Note: the PDK is modified. The flow below ran on IHP SG13G2 with a modified .lib file, in which the cells' delays, pin capacitances and power were randomly rescaled. The results are therefore not those of the original IHP SG13G2. The other PDK files (.lef, .gds, wire RC) are unchanged.

[src/rtl/cpu_types_pkg.sv]
// Shared memory-side types: data word, RAM handshake state, arbiter state and RAM command bundle.
package cpu_types_pkg;

  typedef logic [31:0] word_t;

  typedef enum logic [1:0] {
    FREE   = 2'd0,
    BUSY   = 2'd1,
    ACCESS = 2'd2,
    ERROR  = 2'd3
  } ramstate_t;

  typedef enum logic [1:0] {
    IDLE   = 2'd0,
    DSERVE = 2'd1,
    ISERVE = 2'd2,
    GAP    = 2'd3
  } arbstate_t;

  localparam word_t ERR_WORD = 32'hBAD1BAD1;

  typedef struct packed {
    logic  ren;
    logic  wen;
    word_t addr;
    word_t store;
  } ram_cmd_t;

  localparam ram_cmd_t RAM_IDLE = '{ren: 1'b0, wen: 1'b0, addr: 32'd0, store: 32'd0};

  // ERROR also ends an access; the initiator is released either way
  function automatic logic ram_done(input ramstate_t s);
    return (s == ACCESS) || (s == ERROR);
  endfunction

  // A write wins over a read when the dcache raises both
  function automatic ram_cmd_t data_cmd(input logic wen, input word_t addr, input word_t store);
    ram_cmd_t c;
    c.ren   = ~wen;
    c.wen   = wen;
    c.addr  = addr;
    c.store = wen ? store : 32'd0;
    return c;
  endfunction

  function automatic ram_cmd_t instr_cmd(input word_t addr);
    ram_cmd_t c;
    c.ren   = 1'b1;
    c.wen   = 1'b0;
    c.addr  = addr;
    c.store = 32'd0;
    return c;
  endfunction

endpackage

[src/rtl/mem_arbiter.sv]
// dcache/icache to unified RAM arbiter with bounded icache starvation.
// Optional per-port completion counters: define MEM_ARBITER_STATS_EN.
module mem_arbiter
  import cpu_types_pkg::*;
#(
  parameter int unsigned STARVE_MAX = 32'd4,
  parameter word_t       ERR_WORD   = cpu_types_pkg::ERR_WORD
) (
  input  logic      CLK,
  input  logic      nRST,
  input  logic      dREN,
  input  logic      dWEN,
  input  word_t     daddr,
  input  word_t     dstore,
  output logic      dwait,
  output word_t     dload,
  input  logic      iREN,
  input  word_t     iaddr,
  output logic      iwait,
  output word_t     iload,
  output logic      ramREN,
  output logic      ramWEN,
  output word_t     ramaddr,
  output word_t     ramstore,
  input  word_t     ramload,
  input  ramstate_t ramstate,
  output logic      err
`ifdef MEM_ARBITER_STATS_EN
  ,
  output word_t     dcount,
  output word_t     icount
`endif
);

  localparam logic [3:0] STARVE_LIM = 4'(STARVE_MAX);

  arbstate_t  state;
  logic [3:0] starve;
  ram_cmd_t   cmd;
  logic       d_req;
  logic       d_done;
  logic       i_done;
  logic       d_first;

  assign d_req  = dREN | dWEN;
  assign d_done = (state == DSERVE) && d_req && ram_done(ramstate);
  assign i_done = (state == ISERVE) && iREN && ram_done(ramstate);
  // Data wins contention unless the icache has already been passed over STARVE_MAX times
  assign d_first = d_req && !(iREN && (starve == STARVE_LIM));

  // Completion is visible in the same cycle the RAM reports it
  assign dwait = ~d_done;
  assign iwait = ~i_done;

  assign ramREN   = cmd.ren;
  assign ramWEN   = cmd.wen;
  assign ramaddr  = cmd.addr;
  assign ramstore = cmd.store;

  // Arbiter FSM, starvation counter, registered RAM command and load/error registers
  always_ff @(posedge CLK or negedge nRST) begin
    if (!nRST) begin
      state  <= IDLE;
      starve <= 4'd0;
      cmd    <= RAM_IDLE;
      dload  <= 32'd0;
      iload  <= 32'd0;
      err    <= 1'b0;
    end else begin
      case (state)
        IDLE: begin
          if (d_first) begin
            state <= DSERVE;
            cmd   <= data_cmd(dWEN, daddr, dstore);
            if (iREN) begin
              starve <= (starve == STARVE_LIM) ? starve : starve + 4'd1;
            end else begin
              starve <= 4'd0;
            end
          end else if (iREN) begin
            state  <= ISERVE;
            cmd    <= instr_cmd(iaddr);
            starve <= 4'd0;
          end else begin
            state  <= IDLE;
            cmd    <= RAM_IDLE;
            starve <= 4'd0;
          end
        end
        DSERVE: begin
          if (!d_req) begin
            state <= IDLE;
            cmd   <= RAM_IDLE;
          end else if (d_done) begin
            state <= GAP;
            cmd   <= RAM_IDLE;
            if (!dWEN) begin
              dload <= (ramstate == ERROR) ? ERR_WORD : ramload;
            end
            if (ramstate == ERROR) begin
              err <= 1'b1;
            end
          end else begin
            state <= DSERVE;
            cmd   <= data_cmd(dWEN, daddr, dstore);
          end
        end
        ISERVE: begin
          if (!iREN) begin
            state <= IDLE;
            cmd   <= RAM_IDLE;
          end else if (i_done) begin
            state <= GAP;
            cmd   <= RAM_IDLE;
            iload <= (ramstate == ERROR) ? ERR_WORD : ramload;
            if (ramstate == ERROR) begin
              err <= 1'b1;
            end
          end else begin
            state <= ISERVE;
            cmd   <= instr_cmd(iaddr);
          end
        end
        GAP: begin
          state <= IDLE;
          cmd   <= RAM_IDLE;
        end
        default: begin
          state <= IDLE;
          cmd   <= RAM_IDLE;
        end
      endcase
    end
  end

`ifdef MEM_ARBITER_STATS_EN
  // Completed (non-aborted) accesses per port, free-running with wrap
  always_ff @(posedge CLK or negedge nRST) begin
    if (!nRST) begin
      dcount <= 32'd0;
      icount <= 32'd0;
    end else begin
      if (d_done) begin
        dcount <= dcount + 32'd1;
      end
      if (i_done) begin
        icount <= icount + 32'd1;
      end
    end
  end
`endif

endmodule

[config.mk]
export PLATFORM = ihp-sg13g2
export DESIGN_NAME = mem_arbiter
export DESIGN_NICKNAME = d
export VERILOG_FILES = /design/src/rtl/cpu_types_pkg.sv /design/src/rtl/mem_arbiter.sv
export SDC_FILE = /design/constraint.sdc
export NUM_CORES = 1
export LEC_CHECK = 0
export BUFFER_PORTS_ARGS = -buffer_cell sg13g2_buf_1
export CAP_MARGIN = 20
export CORE_MARGIN = 35
export CORE_UTILIZATION = 40
export CTS_CLUSTER_SIZE = 7
export DETAILED_ROUTE_END_ITERATION = 6
export LIB_FILES = /design/modified/sg13g2_stdcell_typ_1p20V_25C.lib
export PLACE_DENSITY = 0.79
export SYNTH_ARGS = -nofsm -noshare
export SYNTH_HDL_FRONTEND = slang
export SYNTH_SLANG_ARGS = --single-unit
[constraint.sdc]
create_clock -name CLK -period 1.4 [get_ports CLK]
set_input_delay 0.14 -clock CLK [delete_from_list [all_inputs] [get_ports CLK]]
set_output_delay 0.14 -clock CLK [all_outputs]
set_load 0.02 [all_outputs]
[ihp-sg13g2_excerpts/config.mk]
# From ihp-sg13g2/config.mk (excerpt)
# A value set with ?= is a default, which the design's own settings replace.
export DONT_USE_CELLS += \
sg13g2_lgcp_1 \
sg13g2_sighold \
sg13g2_slgcp_1 \
sg13g2_dfrbp_2
export IO_PLACER_V ?= Metal2
export IO_PLACER_H ?= Metal3
export CORE_MARGIN ?= 17.5
export PLACE_DENSITY ?= 0.65
export MIN_ROUTING_LAYER    ?= Metal2
export MAX_ROUTING_LAYER    ?= Metal5
[ihp-sg13g2_excerpts/tech.lef]
# From ihp-sg13g2/lef/sg13g2_tech.lef (excerpt)
LAYER Metal2
  TYPE ROUTING ;
  DIRECTION VERTICAL ;
  PITCH 0.48 ;
  WIDTH 0.20 ;
END Metal2
LAYER Metal3
  TYPE ROUTING ;
  DIRECTION HORIZONTAL ;
  PITCH 0.42 ;
  WIDTH 0.20 ;
END Metal3
LAYER Metal4
  TYPE ROUTING ;
  DIRECTION VERTICAL ;
  PITCH 0.48 ;
  WIDTH 0.20 ;
END Metal4
LAYER Metal5
  TYPE ROUTING ;
  DIRECTION HORIZONTAL ;
  PITCH 0.42 ;
  WIDTH 0.20 ;
END Metal5
# From ihp-sg13g2/lef/sg13g2_stdcell.lef (excerpt)
SITE CoreSite
  CLASS CORE ;
  SIZE 0.48 BY 3.78 ;
END CoreSite
[ihp-sg13g2_excerpts/setRC.tcl]
# From ihp-sg13g2/setRC.tcl (excerpt)
# kohm/um and pF/um, for estimates until the routed wires are extracted.
set_layer_rc -layer Metal2 -resistance 2.53519E-03 -capacitance 1.69121E-04
set_layer_rc -layer Metal3 -resistance 1.54329E-03 -capacitance 1.82832E-04
set_layer_rc -layer Metal4 -resistance 6.31424E-04 -capacitance 1.66454E-04
set_layer_rc -layer Metal5 -resistance 6.84051E-04 -capacitance 8.57431E-05
set_wire_rc -signal -resistance 2.07259E-03 -capacitance 1.73072E-04
set_wire_rc -clock -resistance 2.48603E-03 -capacitance 1.44812E-04
[ihp-sg13g2_excerpts/modified/cells.lib]
/* Modified .lib (not the original IHP SG13G2 values) */
/* An excerpt, not the whole library; the values are the modified ones that the flow read. Cells:
   for some kinds of gate, the type with the most total area after synthesis of the first run. It
   also covers part of the worst setup path after synthesis of the first run. Delay tables are given
   for some arcs of that path, cut to the rows and columns near its slews and loads. Of an arc's
   conditions, only those that set its delay on the path are kept. The other tables are samples, cut
   to their first index points. Other cells, attributes and tables are omitted. */
/* /design/modified/sg13g2_stdcell_typ_1p20V_25C.lib (modified) */
library (sg13g2_stdcell_typ_1p20V_25C) {
  delay_model : table_lookup;
  capacitive_load_unit (1,pf);
  leakage_power_unit : "1pW";
  time_unit : "1ns";
  voltage_unit : "1V";
  nom_voltage : 1.2;
  power_lut_template (POWER_7x7ds1) {
    variable_1 : input_transition_time;
    variable_2 : total_output_net_capacitance;
  }
  lu_table_template (TIMING_DELAY_7x7ds1) {
    variable_1 : input_net_transition;
    variable_2 : total_output_net_capacitance;
  }
  power_lut_template (passive_POWER_7x1ds1) {
    variable_1 : input_transition_time;
  }
  cell (sg13g2_a21o_1) {
    area : 12.7008;
    cell_leakage_power : 231.112;
    pin (X) {
      direction : "output";
      function : "((A1*A2)+B1)";
      timing () {
        related_pin : "A2";
        timing_sense : positive_unate;
        timing_type : combinational;
        when : "!B1";
        cell_rise (TIMING_DELAY_7x7ds1) {
          index_1 ("0.0186, 0.0966");
          index_2 ("0.001, 0.0234, 0.039");
          values ( \
            "0.0694465, 0.127328, 0.16333", \
            "0.096687, 0.154916, 0.190916" \
          );
        }
      }
    }
    pin (A1) {
      direction : "input";
      capacitance : 0.00345133;
      rise_capacitance : 0.00344167;
      fall_capacitance : 0.00346099;
    }
    pin (A2) {
      direction : "input";
      capacitance : 0.00356532;
      rise_capacitance : 0.00362127;
      fall_capacitance : 0.00350937;
    }
    pin (B1) {
      direction : "input";
      capacitance : 0.00334217;
      rise_capacitance : 0.00342387;
      fall_capacitance : 0.00326048;
    }
  }
  cell (sg13g2_and2_1) {
    area : 9.072;
    cell_leakage_power : 162.38;
    pin (X) {
      direction : "output";
      function : "(A*B)";
      timing () {
        related_pin : "A";
        timing_sense : positive_unate;
        timing_type : combinational;
        cell_rise (TIMING_DELAY_7x7ds1) {
          index_1 ("0.0186, 0.0966, 0.174");
          index_2 ("0.001, 0.0234, 0.039");
          values ( \
            "0.0457453, 0.0932066, 0.123362", \
            "0.0679562, 0.116089, 0.146192", \
            "0.0825316, 0.131235, 0.161493" \
          );
        }
      }
    }
    pin (A) {
      direction : "input";
      capacitance : 0.00241543;
      rise_capacitance : 0.00241715;
      fall_capacitance : 0.0024137;
    }
    pin (B) {
      direction : "input";
      capacitance : 0.00240931;
      rise_capacitance : 0.00246002;
      fall_capacitance : 0.0023586;
    }
  }
  cell (sg13g2_buf_1) {
    area : 7.2576;
    cell_leakage_power : 154.444;
    pin (X) {
      direction : "output";
      function : "A";
    }
    pin (A) {
      direction : "input";
      capacitance : 0.00228602;
      rise_capacitance : 0.00231566;
      fall_capacitance : 0.00225639;
    }
  }
  cell (sg13g2_buf_8) {
    area : 23.5872;
    pin (X) {
      direction : "output";
      function : "A";
      timing () {
        related_pin : "A";
        timing_sense : positive_unate;
        timing_type : combinational;
        cell_fall (TIMING_DELAY_7x7ds1) {
          index_1 ("0.0186, 0.0966, 0.174");
          index_2 ("0.001, 0.1872");
          values ( \
            "0.0403461, 0.0822938", \
            "0.0641267, 0.106849", \
            "0.0799597, 0.124067" \
          );
        }
      }
    }
    pin (A) {
      direction : "input";
      capacitance : 0.00865144;
      rise_capacitance : 0.00879594;
      fall_capacitance : 0.00850695;
    }
  }
  cell (sg13g2_dfrbpq_1) {
    area : 48.9888;
    cell_leakage_power : 1209.92;
    pin (Q) {
      direction : "output";
      function : "IQ";
      timing () {
        related_pin : "CLK";
        timing_sense : non_unate;
        timing_type : rising_edge;
        cell_fall (TIMING_DELAY_7x7ds1) {
          index_1 ("0.0186, 0.0966, 0.174");
          index_2 ("0.001, 0.0234, 0.039");
          values ( \
            "0.120342, 0.163112, 0.19011", \
            "0.149677, 0.192545, 0.21965", \
            "0.169398, 0.212243, 0.239319" \
          );
        }
      }
    }
    pin (CLK) {
      direction : "input";
      capacitance : 0.00240962;
      rise_capacitance : 0.00258333;
      fall_capacitance : 0.00220696;
      internal_power () {
        rise_power (passive_POWER_7x1ds1) {
          index_1 ("0.0186, 0.0966");
          values ( \
            "0.0102735, 0.00991427" \
          );
        }
      }
    }
    pin (D) {
      direction : "input";
      capacitance : 0.00123507;
      rise_capacitance : 0.00122629;
      fall_capacitance : 0.00124386;
    }
    pin (RESET_B) {
      direction : "input";
      capacitance : 0.00442539;
      rise_capacitance : 0.00443403;
      fall_capacitance : 0.00441819;
    }
    ff (IQ,IQN) {
      clear : "RESET_B'";
      clocked_on : "CLK";
      next_state : "D";
    }
  }
  cell (sg13g2_inv_1) {
    area : 5.4432;
    cell_leakage_power : 78.124;
    pin (Y) {
      direction : "output";
      function : "!(A)";
      timing () {
        related_pin : "A";
        timing_sense : negative_unate;
        timing_type : combinational;
        cell_rise (TIMING_DELAY_7x7ds1) {
          index_1 ("0.0186, 0.0966, 0.174");
          index_2 ("0.001, 0.0234");
          values ( \
            "0.0113106, 0.0466933", \
            "0.0219084, 0.0700585", \
            "0.0272026, 0.0885665" \
          );
        }
      }
    }
    pin (A) {
      direction : "input";
      capacitance : 0.00286745;
      rise_capacitance : 0.0029192;
      fall_capacitance : 0.00281571;
    }
  }
  cell (sg13g2_nand2_1) {
    area : 7.2576;
    cell_leakage_power : 88.5577;
    pin (Y) {
      direction : "output";
      function : "!(A*B)";
      timing () {
        related_pin : "A";
        timing_sense : negative_unate;
        timing_type : combinational;
        cell_rise (TIMING_DELAY_7x7ds1) {
          index_1 ("0.0186, 0.0966, 0.174");
          index_2 ("0.001, 0.0234, 0.039");
          values ( \
            "0.013858, 0.0529848, 0.0793586", \
            "0.0266604, 0.0790029, 0.106318", \
            "0.0330494, 0.0996179, 0.130195" \
          );
        }
      }
      internal_power () {
        related_pin : "B";
        rise_power (POWER_7x7ds1) {
          index_1 ("0.0186, 0.0966");
          index_2 ("0.001, 0.0234, 0.039");
          values ( \
            "0.0015537, 0.00167122, 0.00165156", \
            "0.00143219, 0.00156279, 0.00156693" \
          );
        }
      }
    }
    pin (A) {
      direction : "input";
      capacitance : 0.00389601;
      rise_capacitance : 0.00395231;
      fall_capacitance : 0.0038397;
    }
    pin (B) {
      direction : "input";
      capacitance : 0.00402046;
      rise_capacitance : 0.00417964;
      fall_capacitance : 0.00386127;
    }
  }
  cell (sg13g2_nor3_1) {
    area : 9.072;
    cell_leakage_power : 114.101;
    pin (Y) {
      direction : "output";
      function : "!(A+B+C)";
    }
    pin (A) {
      direction : "input";
      capacitance : 0.00289054;
      rise_capacitance : 0.00285132;
      fall_capacitance : 0.00292975;
    }
    pin (B) {
      direction : "input";
      capacitance : 0.00290137;
      rise_capacitance : 0.00289214;
      fall_capacitance : 0.0029106;
    }
    pin (C) {
      direction : "input";
      capacitance : 0.00278281;
      rise_capacitance : 0.00285713;
      fall_capacitance : 0.00270849;
    }
  }
  cell (sg13g2_nor3_2) {
    area : 16.3296;
    pin (Y) {
      direction : "output";
      function : "!(A+B+C)";
      timing () {
        related_pin : "A";
        timing_sense : negative_unate;
        timing_type : combinational;
        cell_rise (TIMING_DELAY_7x7ds1) {
          index_1 ("0.0186, 0.0966");
          index_2 ("0.001, 0.0468, 0.078");
          values ( \
            "0.0537617, 0.211375, 0.317108", \
            "0.0730656, 0.232441, 0.338557" \
          );
        }
      }
    }
    pin (A) {
      direction : "input";
      capacitance : 0.0055293;
      rise_capacitance : 0.00546615;
      fall_capacitance : 0.00559245;
    }
    pin (B) {
      direction : "input";
      capacitance : 0.00552173;
      rise_capacitance : 0.00552014;
      fall_capacitance : 0.0055233;
    }
    pin (C) {
      direction : "input";
      capacitance : 0.00534898;
      rise_capacitance : 0.00551342;
      fall_capacitance : 0.00518452;
    }
  }
  cell (sg13g2_o21ai_1) {
    area : 9.072;
    cell_leakage_power : 286.206;
    pin (Y) {
      direction : "output";
      function : "!((A1+A2)*B1)";
      timing () {
        related_pin : "A1";
        timing_sense : negative_unate;
        timing_type : combinational;
        cell_rise (TIMING_DELAY_7x7ds1) {
          index_1 ("0.0186, 0.0966");
          index_2 ("0.001, 0.0234, 0.039");
          values ( \
            "0.0501311, 0.16772, 0.248238", \
            "0.0715112, 0.192024, 0.272754" \
          );
        }
      }
      internal_power () {
        related_pin : "B1";
        rise_power (POWER_7x7ds1) {
          index_1 ("0.0186, 0.0966, 0.174");
          index_2 ("0.001, 0.0234, 0.039");
          values ( \
            "0.00182971, 0.00238457, 0.00237633", \
            "0.00166401, 0.00212956, 0.00217166", \
            "0.00182421, 0.00197327, 0.00212059" \
          );
        }
      }
    }
    pin (A1) {
      direction : "input";
      capacitance : 0.00438302;
      rise_capacitance : 0.00450343;
      fall_capacitance : 0.0042626;
    }
    pin (A2) {
      direction : "input";
      capacitance : 0.00434278;
      rise_capacitance : 0.0045858;
      fall_capacitance : 0.00409976;
    }
    pin (B1) {
      direction : "input";
      capacitance : 0.00417252;
      rise_capacitance : 0.00428951;
      fall_capacitance : 0.00405553;
    }
  }
  cell (sg13g2_xor2_1) {
    area : 14.5152;
    cell_leakage_power : 321.582;
    pin (X) {
      direction : "output";
      function : "(A^B)";
      timing () {
        related_pin : "A";
        timing_sense : non_unate;
        timing_type : combinational;
        cell_rise (TIMING_DELAY_7x7ds1) {
          index_1 ("0.0186, 0.0966, 0.174");
          index_2 ("0.001, 0.0234, 0.039");
          values ( \
            "0.0328867, 0.106774, 0.157378", \
            "0.0489102, 0.12531, 0.176079", \
            "0.058716, 0.140913, 0.192107" \
          );
        }
      }
    }
    pin (A) {
      direction : "input";
      capacitance : 0.00603253;
      rise_capacitance : 0.00610433;
      fall_capacitance : 0.00596072;
    }
    pin (B) {
      direction : "input";
      capacitance : 0.00539239;
      rise_capacitance : 0.00547761;
      fall_capacitance : 0.00530717;
    }
  }
}
The following results are with the modified .lib, not the original.
### The excerpt's cells in the synthesized netlist of the first run

Cells by type
* dfrbpq_1: count 137, area 6711.5 µm²
* o21ai_1: count 68, area 616.9 µm²
* nand2_1: count 83, area 602.4 µm²
* a21o_1: count 35, area 444.5 µm²
* and2_1: count 34, area 308.4 µm²
* nor3_1: count 32, area 290.3 µm²
* inv_1: count 36, area 196.0 µm²
* buf_1: count 22, area 159.7 µm²
* buf_8: count 4, area 94.3 µm²
* xor2_1: count 3, area 43.5 µm²
* nor3_2: count 1, area 16.3 µm²
* types not in the excerpt (10): count 46, area 395.5 µm²
* all cells: count 501, area 9879.4 µm²

### Worst setup path after synthesis of the first run, arc by arc

Ideal clock, no wire load.

* path kind: reg2reg
* launch clock arrival: 0.0000 ns

Arcs
* dfrbpq_1: pins CLK to Q, transitions rise to fall, input transition 0.0000 ns, load 0.0085 pF, cell delay 0.1277 ns
* buf_8: pins A to X, transitions fall to fall, input transition 0.0281 ns, load 0.0261 pF, cell delay 0.0489 ns
* a21o_1: pins B1 to X, transitions fall to fall, input transition 0.0164 ns, load 0.0169 pF, cell delay 0.1109 ns
* nor3_2: pins A to Y, transitions fall to rise, input transition 0.0555 ns, load 0.0372 pF, cell delay 0.1883 ns
* buf_8: pins A to X, transitions rise to rise, input transition 0.2036 ns, load 0.0362 pF, cell delay 0.0893 ns
* a21o_1: pins A2 to X, transitions rise to rise, input transition 0.0253 ns, load 0.0012 pF, cell delay 0.0724 ns

* arrival: 0.6374 ns
* data required time: 1.3104 ns
* slack: 0.6729 ns

The following results are with the modified .lib, not the original.
==> metrics, run 1 <==
outcome finished with violations; failing checks max-fanout violations; CP Capture Type register; Metal4 WL 399 um; final worst-path cycle share 0.692; FMAX 1030 MHz; Num Clock Sinks 137; Routed wire per std cell 33.1 um; Top FF cell, synth dfrbpq_1; Cell Count Post-Placement 807; vias in the first global route 4844; Final Non-Filler Cells 873; drt pass-1 iters 4; CTS tree done; Worst-path clk slew 0.02 ns; final worst slack 0.432 ns; worst r2r path cells 7; syn_nets 636; Routability Congestion 0.611; area of the multi-input gates 2650 um^2; R2R Path End ramaddr[27]; DR top layer Metal4; Initial Util 0.416; Mapped Area 9880 um^2; worst r2r src starve[2]; Mean Syn Cell Area 19.7 um^2; Hold Path Stages 2; sequential fraction of the synthesis area 0.679; Worst-Skew Late Latency 0.22 ns; Yosys top cell by area dfrbpq_1; power per cell area 1090 nW/um^2; fill cell count 1243; list of most frequent post-synthesis cells dfrbpq_1 (137), nand2_1 (83), o21ai_1 (68), inv_1 (36), a21o_1 (35); I/O pin total 268; first-pass GRT wire length 40600 um; initial antenna violation count 0; vias per cell 5.38; fin crit period 0.968 ns; MaxCap Viol Count 0; Worst Path Arrival 1.09 ns; Layout area overhead 39.2%; Max Slew Vio Count 0; post-place setup slack 0.462 ns; Congestion Overflow GR 0; Tapcell Cnt 0; nets 1001; n_diodes 0; VDD IR max 0.0214 V; Hold Crit Class primary input to register; crit start category register; row count 40; fin util 0.579; relative slew slack 0.896; drt initial violations 184; Port Buf Inserts 267; Overall Global Routing Usage 0.0735; dpl hpwl 24000 um; Synth area leaders dfrbpq_1 (68%), o21ai_1 (6.2%), nand2_1 (6.1%); Worst Skew 0.00467 ns; CP max FO 8; Yosys reg bits 137; CP Class register to register; max-fanout violation count 1; hold buffer count at CTS 1; most numerous cell in the Yosys netlist dfrbpq_1; core area 23700 um^2; Leak 1080 nW; WP data required 1.53 ns; Post-CTS Resized 0; number of remaining DRC errors 0; synth warn 1; CTS buffer count 49; routed vias 4697; Clock Tree Root buf_8; R2R Setup Slk 0.43 ns; die height 227 um; Hold Violations, Final 0; die area 51600 um^2; die width 227 um; Metal2 WL 15100 um; Clock H-tree levels 5; Final TNS setup 0 ns; Worst-Margin Slew 0.261 ns; Unique masters post-synth 21; WL final 28900 um; Reg area 6710 um^2; largest net degree at the start of global routing 17; post-route ant nets 0; Longest Clk Path Bufs 3; Post-Syn Instances 501; RSZ-0062 raised after global routing no; share of layout cells above drive strength 1 0.0722; Hold EP ramstore[2]; Post-CTS Setup Repair Bufs 0; share of Yosys cell area claimed by the top area cell type 0.679; Metal3 routed WL 13400 um; HP Start dstore[2]; Finish-stage setup viols 0
## power by group
| group | internal (mW) | switching, mW |
|---|---|---|
| combinational | 0.979 | 2.06 |
| sequential | 6.61 | 0.397 |
| clock | 3.60 | 1.36 |
| total | 11.2 | 3.81 |
## cells in the final DEF, fill, tap and decap left out, types with 2 or more instances in the layout
master | synthesis | layout
nor2b_1 | 3 | 3
buf_2 | 7 | 11
xor2_1 | 3 | 3
nand2_1 | 83 | 83
o21ai_1 | 68 | 68
nor2_1 | 25 | 25
buf_16 | 0 | 16
dlygate4sd3_1 | 0 | 8
inv_1 | 36 | 36
nand3_1 | 4 | 4
and2_1 | 34 | 34
buf_8 | 4 | 33
nand2b_1 | 2 | 2
dfrbpq_1 | 137 | 137
a21o_1 | 35 | 35
nor3_1 | 32 | 32
buf_1 | 22 | 336
## critical path: stages (launching register included)
cell and delay, ns:
dfrbpq_1 0.15, nor2b_1 0.14, a221oi_1 0.08, buf_1 0.09, buf_1 0.11, buf_1 0.10
nor3_1 0.11, a21o_1 0.09
## metrics by stage
step | area (um^2) | power [mW] | hold WS, ns
after global routing | 13700 | 15.6 | 0.0000788
final | 13700 | 15.0 | 0.0165
after floorplan | 9880 | 8.71 | 0.201
after global placement | 12000 | 9.98 | 0.202
after CTS | 13600 | 15.1 | 0.000204
after detailed placement | 12000 | 10.1 | 0.205
## routing by layer
layer   vias to the layer above  global-route usage
Metal1                     2488                   -
Metal2                     2136               0.177
Metal3                       73               0.122
Metal4                        0                   0
Metal5                        -                   0
## worst max-delay path by stage
stage                          from          end  slack, ns  depth (start not counted)
after global placement         iREN    iload[17]       0.48                          7
final                     starve[2]  ramaddr[27]       0.43                          7
after detailed placement  starve[2]  ramaddr[27]       0.46                          7
after global routing       state[0]        iwait       0.36                          4
after floorplan            state[1]   ramaddr[0]       0.67                          5
after CTS                  state[0]        iwait       0.42                          4
## cell families after synthesis
group           after synthesis  share of synthesized area
simple gates                187                      0.154
compound gates              105                      0.110
xor+xnor                      3                    0.00441
buf+inv                      69                     0.0520
flops                       137                      0.679
## state kept, by name (all words and copies together) (netlist names)
signal    count
ramREN        1
ramWEN        1
dload        32
ramstore     32
iload        32
ramaddr      32
starve        4
state         2
err           1
## area by class of cell
type / instances / share of cell area
multi-input combinational: 295 / 0.193
timing repair buffer: 347 / 0.189
sequential: 137 / 0.488
inverter: 36 / 0.0143
clock buffer: 58 / 0.115
Note: power is estimated with default switching activity, not from simulation.
==> inputs of run 2 (changes only) <==
==> constraint.sdc (replaced) <==
create_clock -name CLK -period 0.9 [get_ports CLK]
set_input_delay 0.09 -clock CLK [delete_from_list [all_inputs] [get_ports CLK]]
set_output_delay 0.09 -clock CLK [all_outputs]
set_load 0.02 [all_outputs]
The following results are with the modified .lib, not the original.
==> run 2 against run 1 <==
Compared with the run above: the run still ends with max-fanout violations unresolved; final cell count grew 7.3%; clock power grew 56%; wire length grew 7.8%; count of clock-buffer cells in the layout is the same; sequential cell count is the same; critical path type unchanged.
==> metrics, run 2 (synthesis results as in run 1) <==
fill cell count 1166; I/O pin total 268; MaxCap Viol Count 0; Longest Clk Path Bufs 3; core area 23700 um^2; Layout area overhead 49.0%; Reg area 6710 um^2; sequential share of power 0.461; worst r2r path cells 6; Tapcell Cnt 0; die width 227 um; Port Buf Inserts 267; Comb power frac 0.212; Switching Share 0.255; share of layout cells above drive strength 1 0.0854; final worst-path cycle share 0.919; crit start category register; row count 40; die height 227 um; Hold Crit Class primary input to register; Worst-Margin Slew 0.208 ns; Clock H-tree levels 5; Overall Global Routing Usage 0.0776; number of remaining DRC errors 0; largest net degree at the start of global routing 17; CTS buffer count 49; post-route ant nets 0; fin crit period 0.827 ns; dpl hpwl 24000 um; Num Clock Sinks 137; vias per cell 5.39; Post-DP Area 12200 um^2; fin util 0.620; final worst slack 0.0731 ns; CTS tree done; Max Slew Vio Count 0; Routed wire per std cell 33.3 um; drt initial violations 257; R2R Setup Slk 0.07 ns; Leak 1020 nW; relative slew slack 0.917; CP max FO 7; failing checks max-fanout violations; FMAX 1210 MHz; post-place setup slack 0.0292 ns; Congestion Overflow GR 0; initial antenna violation count 0; drt pass-1 iters 4; Worst Skew 0.00495 ns; n_diodes 0; clock network fraction of total power 0.327; outcome finished with violations; Finish-stage setup viols 0; CP Capture Type register; Post-Layout Inst Area 14700 um^2; Worst-Skew Late Latency 0.22 ns; routed vias 5052; VDD IR max 0.0134 V; WL final 31200 um; Hold Violations, Final 0; WP data required 1.03 ns; HP Start daddr[14]; Clock Tree Root buf_8; Hold EP ramaddr[14]; nets 1065; most common cell after layout, fill and taps aside buf_1; die area 51600 um^2; Final TNS setup 0 ns; sw power 6.00 mW; max-fanout violation count 1; CP Class register to register; power per cell area 1600 nW/um^2; Pint 17.6 mW; first-pass GRT wire length 43100 um; Routability Congestion 0.607; Worst-path clk slew 0.02 ns; Hold Path Stages 2; commonest non-fill, non-tap cells in the layout buf_1 (335), dfrbpq_1 (137), nand2_1 (83), o21ai_1 (68), dlygate4sd3_1 (57); R2R Path End ramaddr[11]; vias in the first global route 5108; Worst Path Arrival 0.96 ns; worst r2r src starve[2]; RSZ-0062 raised after global routing no; area of the multi-input gates 2660 um^2; Initial Util 0.416
run 2: cell types whose count changed in the layout (fill, tap and decap cells not counted):
cell | before | now
dlygate4sd3_1 | 8 | 57
buf_4 | 1 | 5
buf_1 | 336 | 335
nor3_1 | 32 | 31
nor3_2 | 1 | 2
buf_2 | 11 | 23
run 2: worst max-delay path by stage:
stage | startpoint | end | slack [ns] | cells after the start
3_3_place_gp | starve[2] | ramaddr[8] | 0.06 | 5
5_1_grt | starve[2] | ramaddr[11] | 0.008 | 6
6_report | starve[2] | ramaddr[11] | 0.07 | 6
2_1_floorplan | state[1] | ramaddr[0] | 0.17 | 5
4_1_cts | starve[2] | ramaddr[13] | 0.03 | 5
3_5_place_dp | starve[2] | ramaddr[13] | 0.03 | 5
run 2: layer usage:
layer,wire [um],GRT usage,up-vias
Metal1,-,-,2609
Metal2,16700,0.192,2352
Metal3,13900,0.124,89
Metal4,513,0.00125,2
Metal5,58,0,-
run 2: timing repair:
item	4_1_cts	5_1_grt
setup buffers	0	3
hold buffers	53	4
setup endpoints to repair	0	9
endpoints found under the hold margin	64	4
gates resized for setup	0	1
run 2: power by group through the flow:
stage                     Sequential, mW  Combinational, mW  Clock, mW
after detailed placement            10.9               4.82          0
after CTS                           10.9               4.99       7.76
after global routing                11.0               5.44       8.08
final                               10.9               4.99       7.71
after floorplan                     11.9               1.60          0
after global placement              10.8               4.76          0
run 2: through the flow:
| stage | power [mW] | hold WS (ns) | instances |
|---|---|---|---|
| global route | 24.5 | 0.000662 | 937 |
| global placement | 15.6 | 0.188 | 819 |
| finish | 23.6 | 0.0127 | 937 |
| CTS | 23.6 | 0.000382 | 930 |
| detailed placement | 15.7 | 0.188 | 819 |
| floorplan | 13.5 | 0.151 | 501 |
run 2: area by class of cell:
type / instances / share of cell area
sequential: 137 / 0.456
timing repair buffer: 411 / 0.242
multi-input combinational: 295 / 0.181
clock buffer: 58 / 0.108
inverter: 36 / 0.0133
run 2: critical path: stages (launching register included):
cell	delay [ns]
dfrbpq_1	0.15
nor2b_1	0.12
a221oi_1	0.10
buf_2	0.09
buf_1	0.08
nor3_1	0.11
a21o_1	0.08
==> inputs of run 3 (changes only) <==
--- a/config.mk
+++ b/config.mk
@@ -9,10 +9,12 @@
 export CAP_MARGIN = 20
 export CORE_MARGIN = 35
 export CORE_UTILIZATION = 40
+export CTS_BUF_LIST = sg13g2_buf_8 sg13g2_buf_16
 export CTS_CLUSTER_SIZE = 7
 export DETAILED_ROUTE_END_ITERATION = 6
 export LIB_FILES = /design/modified/sg13g2_stdcell_typ_1p20V_25C.lib
 export PLACE_DENSITY = 0.79
+export SLEW_MARGIN = 0
 export SYNTH_ARGS = -nofsm -noshare
 export SYNTH_HDL_FRONTEND = slang
 export SYNTH_SLANG_ARGS = --single-unit
The following results are with the modified .lib, not the original.
==> run 3 against run 2 <==
Compared with the run above: the flow still finishes with violations (max-fanout violations); final cell count rose by 0.21%; global-route usage barely moved; power fell by 0.70%; sequential share of layout area barely moved; wire length barely moved; non-clock buffer count rose by 2; critical path depth did not move; combinational power barely moved; die area did not move; count of clock-buffer cells in the layout fell by 9; maximum frequency fell by 0.13%; critical endpoint unchanged; largest cell class unchanged; largest power group unchanged.
==> metrics, run 3 (synthesis results as in run 1) <==
post-route ant nets 0; die width 227 um; dpl hpwl 24000 um; number of remaining DRC errors 0; Layout area overhead 48.9%; Post-DP Area 12200 um^2; first-pass GRT wire length 43100 um; die area 51600 um^2; post-place setup slack 0.0292 ns; Comb power frac 0.214; gr busiest metal Metal2; global routing usage on Metal4 0.00125; largest net degree at the start of global routing 17; routed vias 5082; Worst-Skew Late Latency 0.22 ns; global routing usage on Metal3 0.124; Worst-Margin Slew 0.205 ns; fin util 0.620; RSZ-0062 raised after global routing no; Cell Count Post-Placement 819; sequential share of power 0.464; crit start category register; row count 40; CTS tree done; vias per cell 5.41; WP data required 1.03 ns; nets 1067; outcome finished with violations; Clock H-tree levels 5; Routability Congestion 0.607; Hold Violations, Final 0; core area 23700 um^2; Finish-stage setup viols 0; MaxCap Viol Count 0; FMAX 1210 MHz; largest stage delay on the critical path 0.15 ns; Switching Share 0.256; drt pass-1 iters 4; hold slack final 0.0136 ns; Tapcell Cnt 0; Num Clock Sinks 137; Overall Global Routing Usage 0.0777; Congestion Overflow GR 0; final worst-path cycle share 0.920; Worst Path Arrival 0.96 ns; die height 227 um; Hold Crit Class primary input to register; Post-Layout Inst Area 14700 um^2; drt initial violations 246; relative slew slack 0.918; Worst-path clk slew 0.02 ns; clock network fraction of total power 0.322; Worst Skew 0.00534 ns; power per cell area 1590 nW/um^2; grt Metal2 use 0.192; Port Buf Inserts 267; worst-path cell chain nor2b_1 -> a221oi_1 -> buf_2 -> buf_1 -> nor3_1 -> a21o_1; CP Capture Type register; initial antenna violation count 0; sw power 6.00 mW; fin crit period 0.828 ns; Max Slew Vio Count 0; n_diodes 0; Pint 17.4 mW; Final TNS setup 0 ns; Routed wire per std cell 33.2 um; VDD IR max 0.0134 V; Clock Tree Root buf_8; Leak 1030 nW; Total Power 23.4 mW; Final Non-Filler Cells 939; I/O pin total 268; WL final 31200 um; vias in the first global route 5103; final worst slack 0.0720 ns; failing checks max-fanout violations; CTS buffer count 49; CP Class register to register; Longest Clk Path Bufs 3; most common cell after layout, fill and taps aside buf_1; fill cell count 1155; commonest non-fill, non-tap cells in the layout buf_1 (336), dfrbpq_1 (137), nand2_1 (83), o21ai_1 (68), dlygate4sd3_1 (58); Initial Util 0.416; CP max FO 7; Slowest cell on crit path dfrbpq_1; max-fanout violation count 1; share of layout cells above drive strength 1 0.0767
run 3: cell types whose count changed in the layout (fill, tap and decap cells not counted):
cell,change
inv_1,+9
nor3_1,-1
buf_2,-9
dlygate4sd3_1,+1
nor3_2,+1
buf_1,+1
run 3: metal layers:
metal	wire length (um)	vias up
Metal1	-	2610
Metal2	16600	2371
Metal3	14000	101
Metal4	636	0
Metal5	0	-
run 3: what timing repair did:
action                     CTS  global route
hold buffers                53             5
setup buffers                0             4
hold endpoints to repair    64             5
setup endpoints to repair    0            13
resized for setup            0             2
run 3: area by class of cell:
class / instances / area (um^2) / area share
clock buffer: 49 / 1500 / 0.102
clock inverter: 9 / 49.0 / 0.00333
inverter: 36 / 196 / 0.0133
multi-input combinational: 295 / 2670 / 0.181
sequential: 137 / 6710 / 0.456
timing repair buffer: 413 / 3590 / 0.244
run 3: power groups by stage:
| stage | clock, mW | sequential, mW | combinational, mW |
|---|---|---|---|
| after floorplan | 0 | 11.9 | 1.60 |
| after global placement | 0 | 10.8 | 4.76 |
| after detailed placement | 0 | 10.9 | 4.82 |
| after CTS | 7.60 | 10.9 | 4.99 |
| after global routing | 7.92 | 11.0 | 5.45 |
| final | 7.54 | 10.9 | 5.00 |
run 3: worst paths after layout:
kind                       startpoint     endpoint  slack [ns]  cells past startpoint
min reg2reg                 dload[22]    dload[22]        0.20                      2
max reg2reg                 starve[2]  ramaddr[11]        0.07                      6
min                         daddr[14]  ramaddr[14]        0.01                      2
min in group asynchronous        nRST     iload[6]        0.15                      2
max in group asynchronous        nRST     dload[9]        0.50                      3
max                         starve[2]  ramaddr[11]        0.07                      6
run 3: worst max-delay path: cells and delay by family, from the launching register on:
kind,cells,cell delay [ns]
simple gates,2,0.23
compound gates,2,0.18
buf+inv,2,0.18
flops,1,0.15
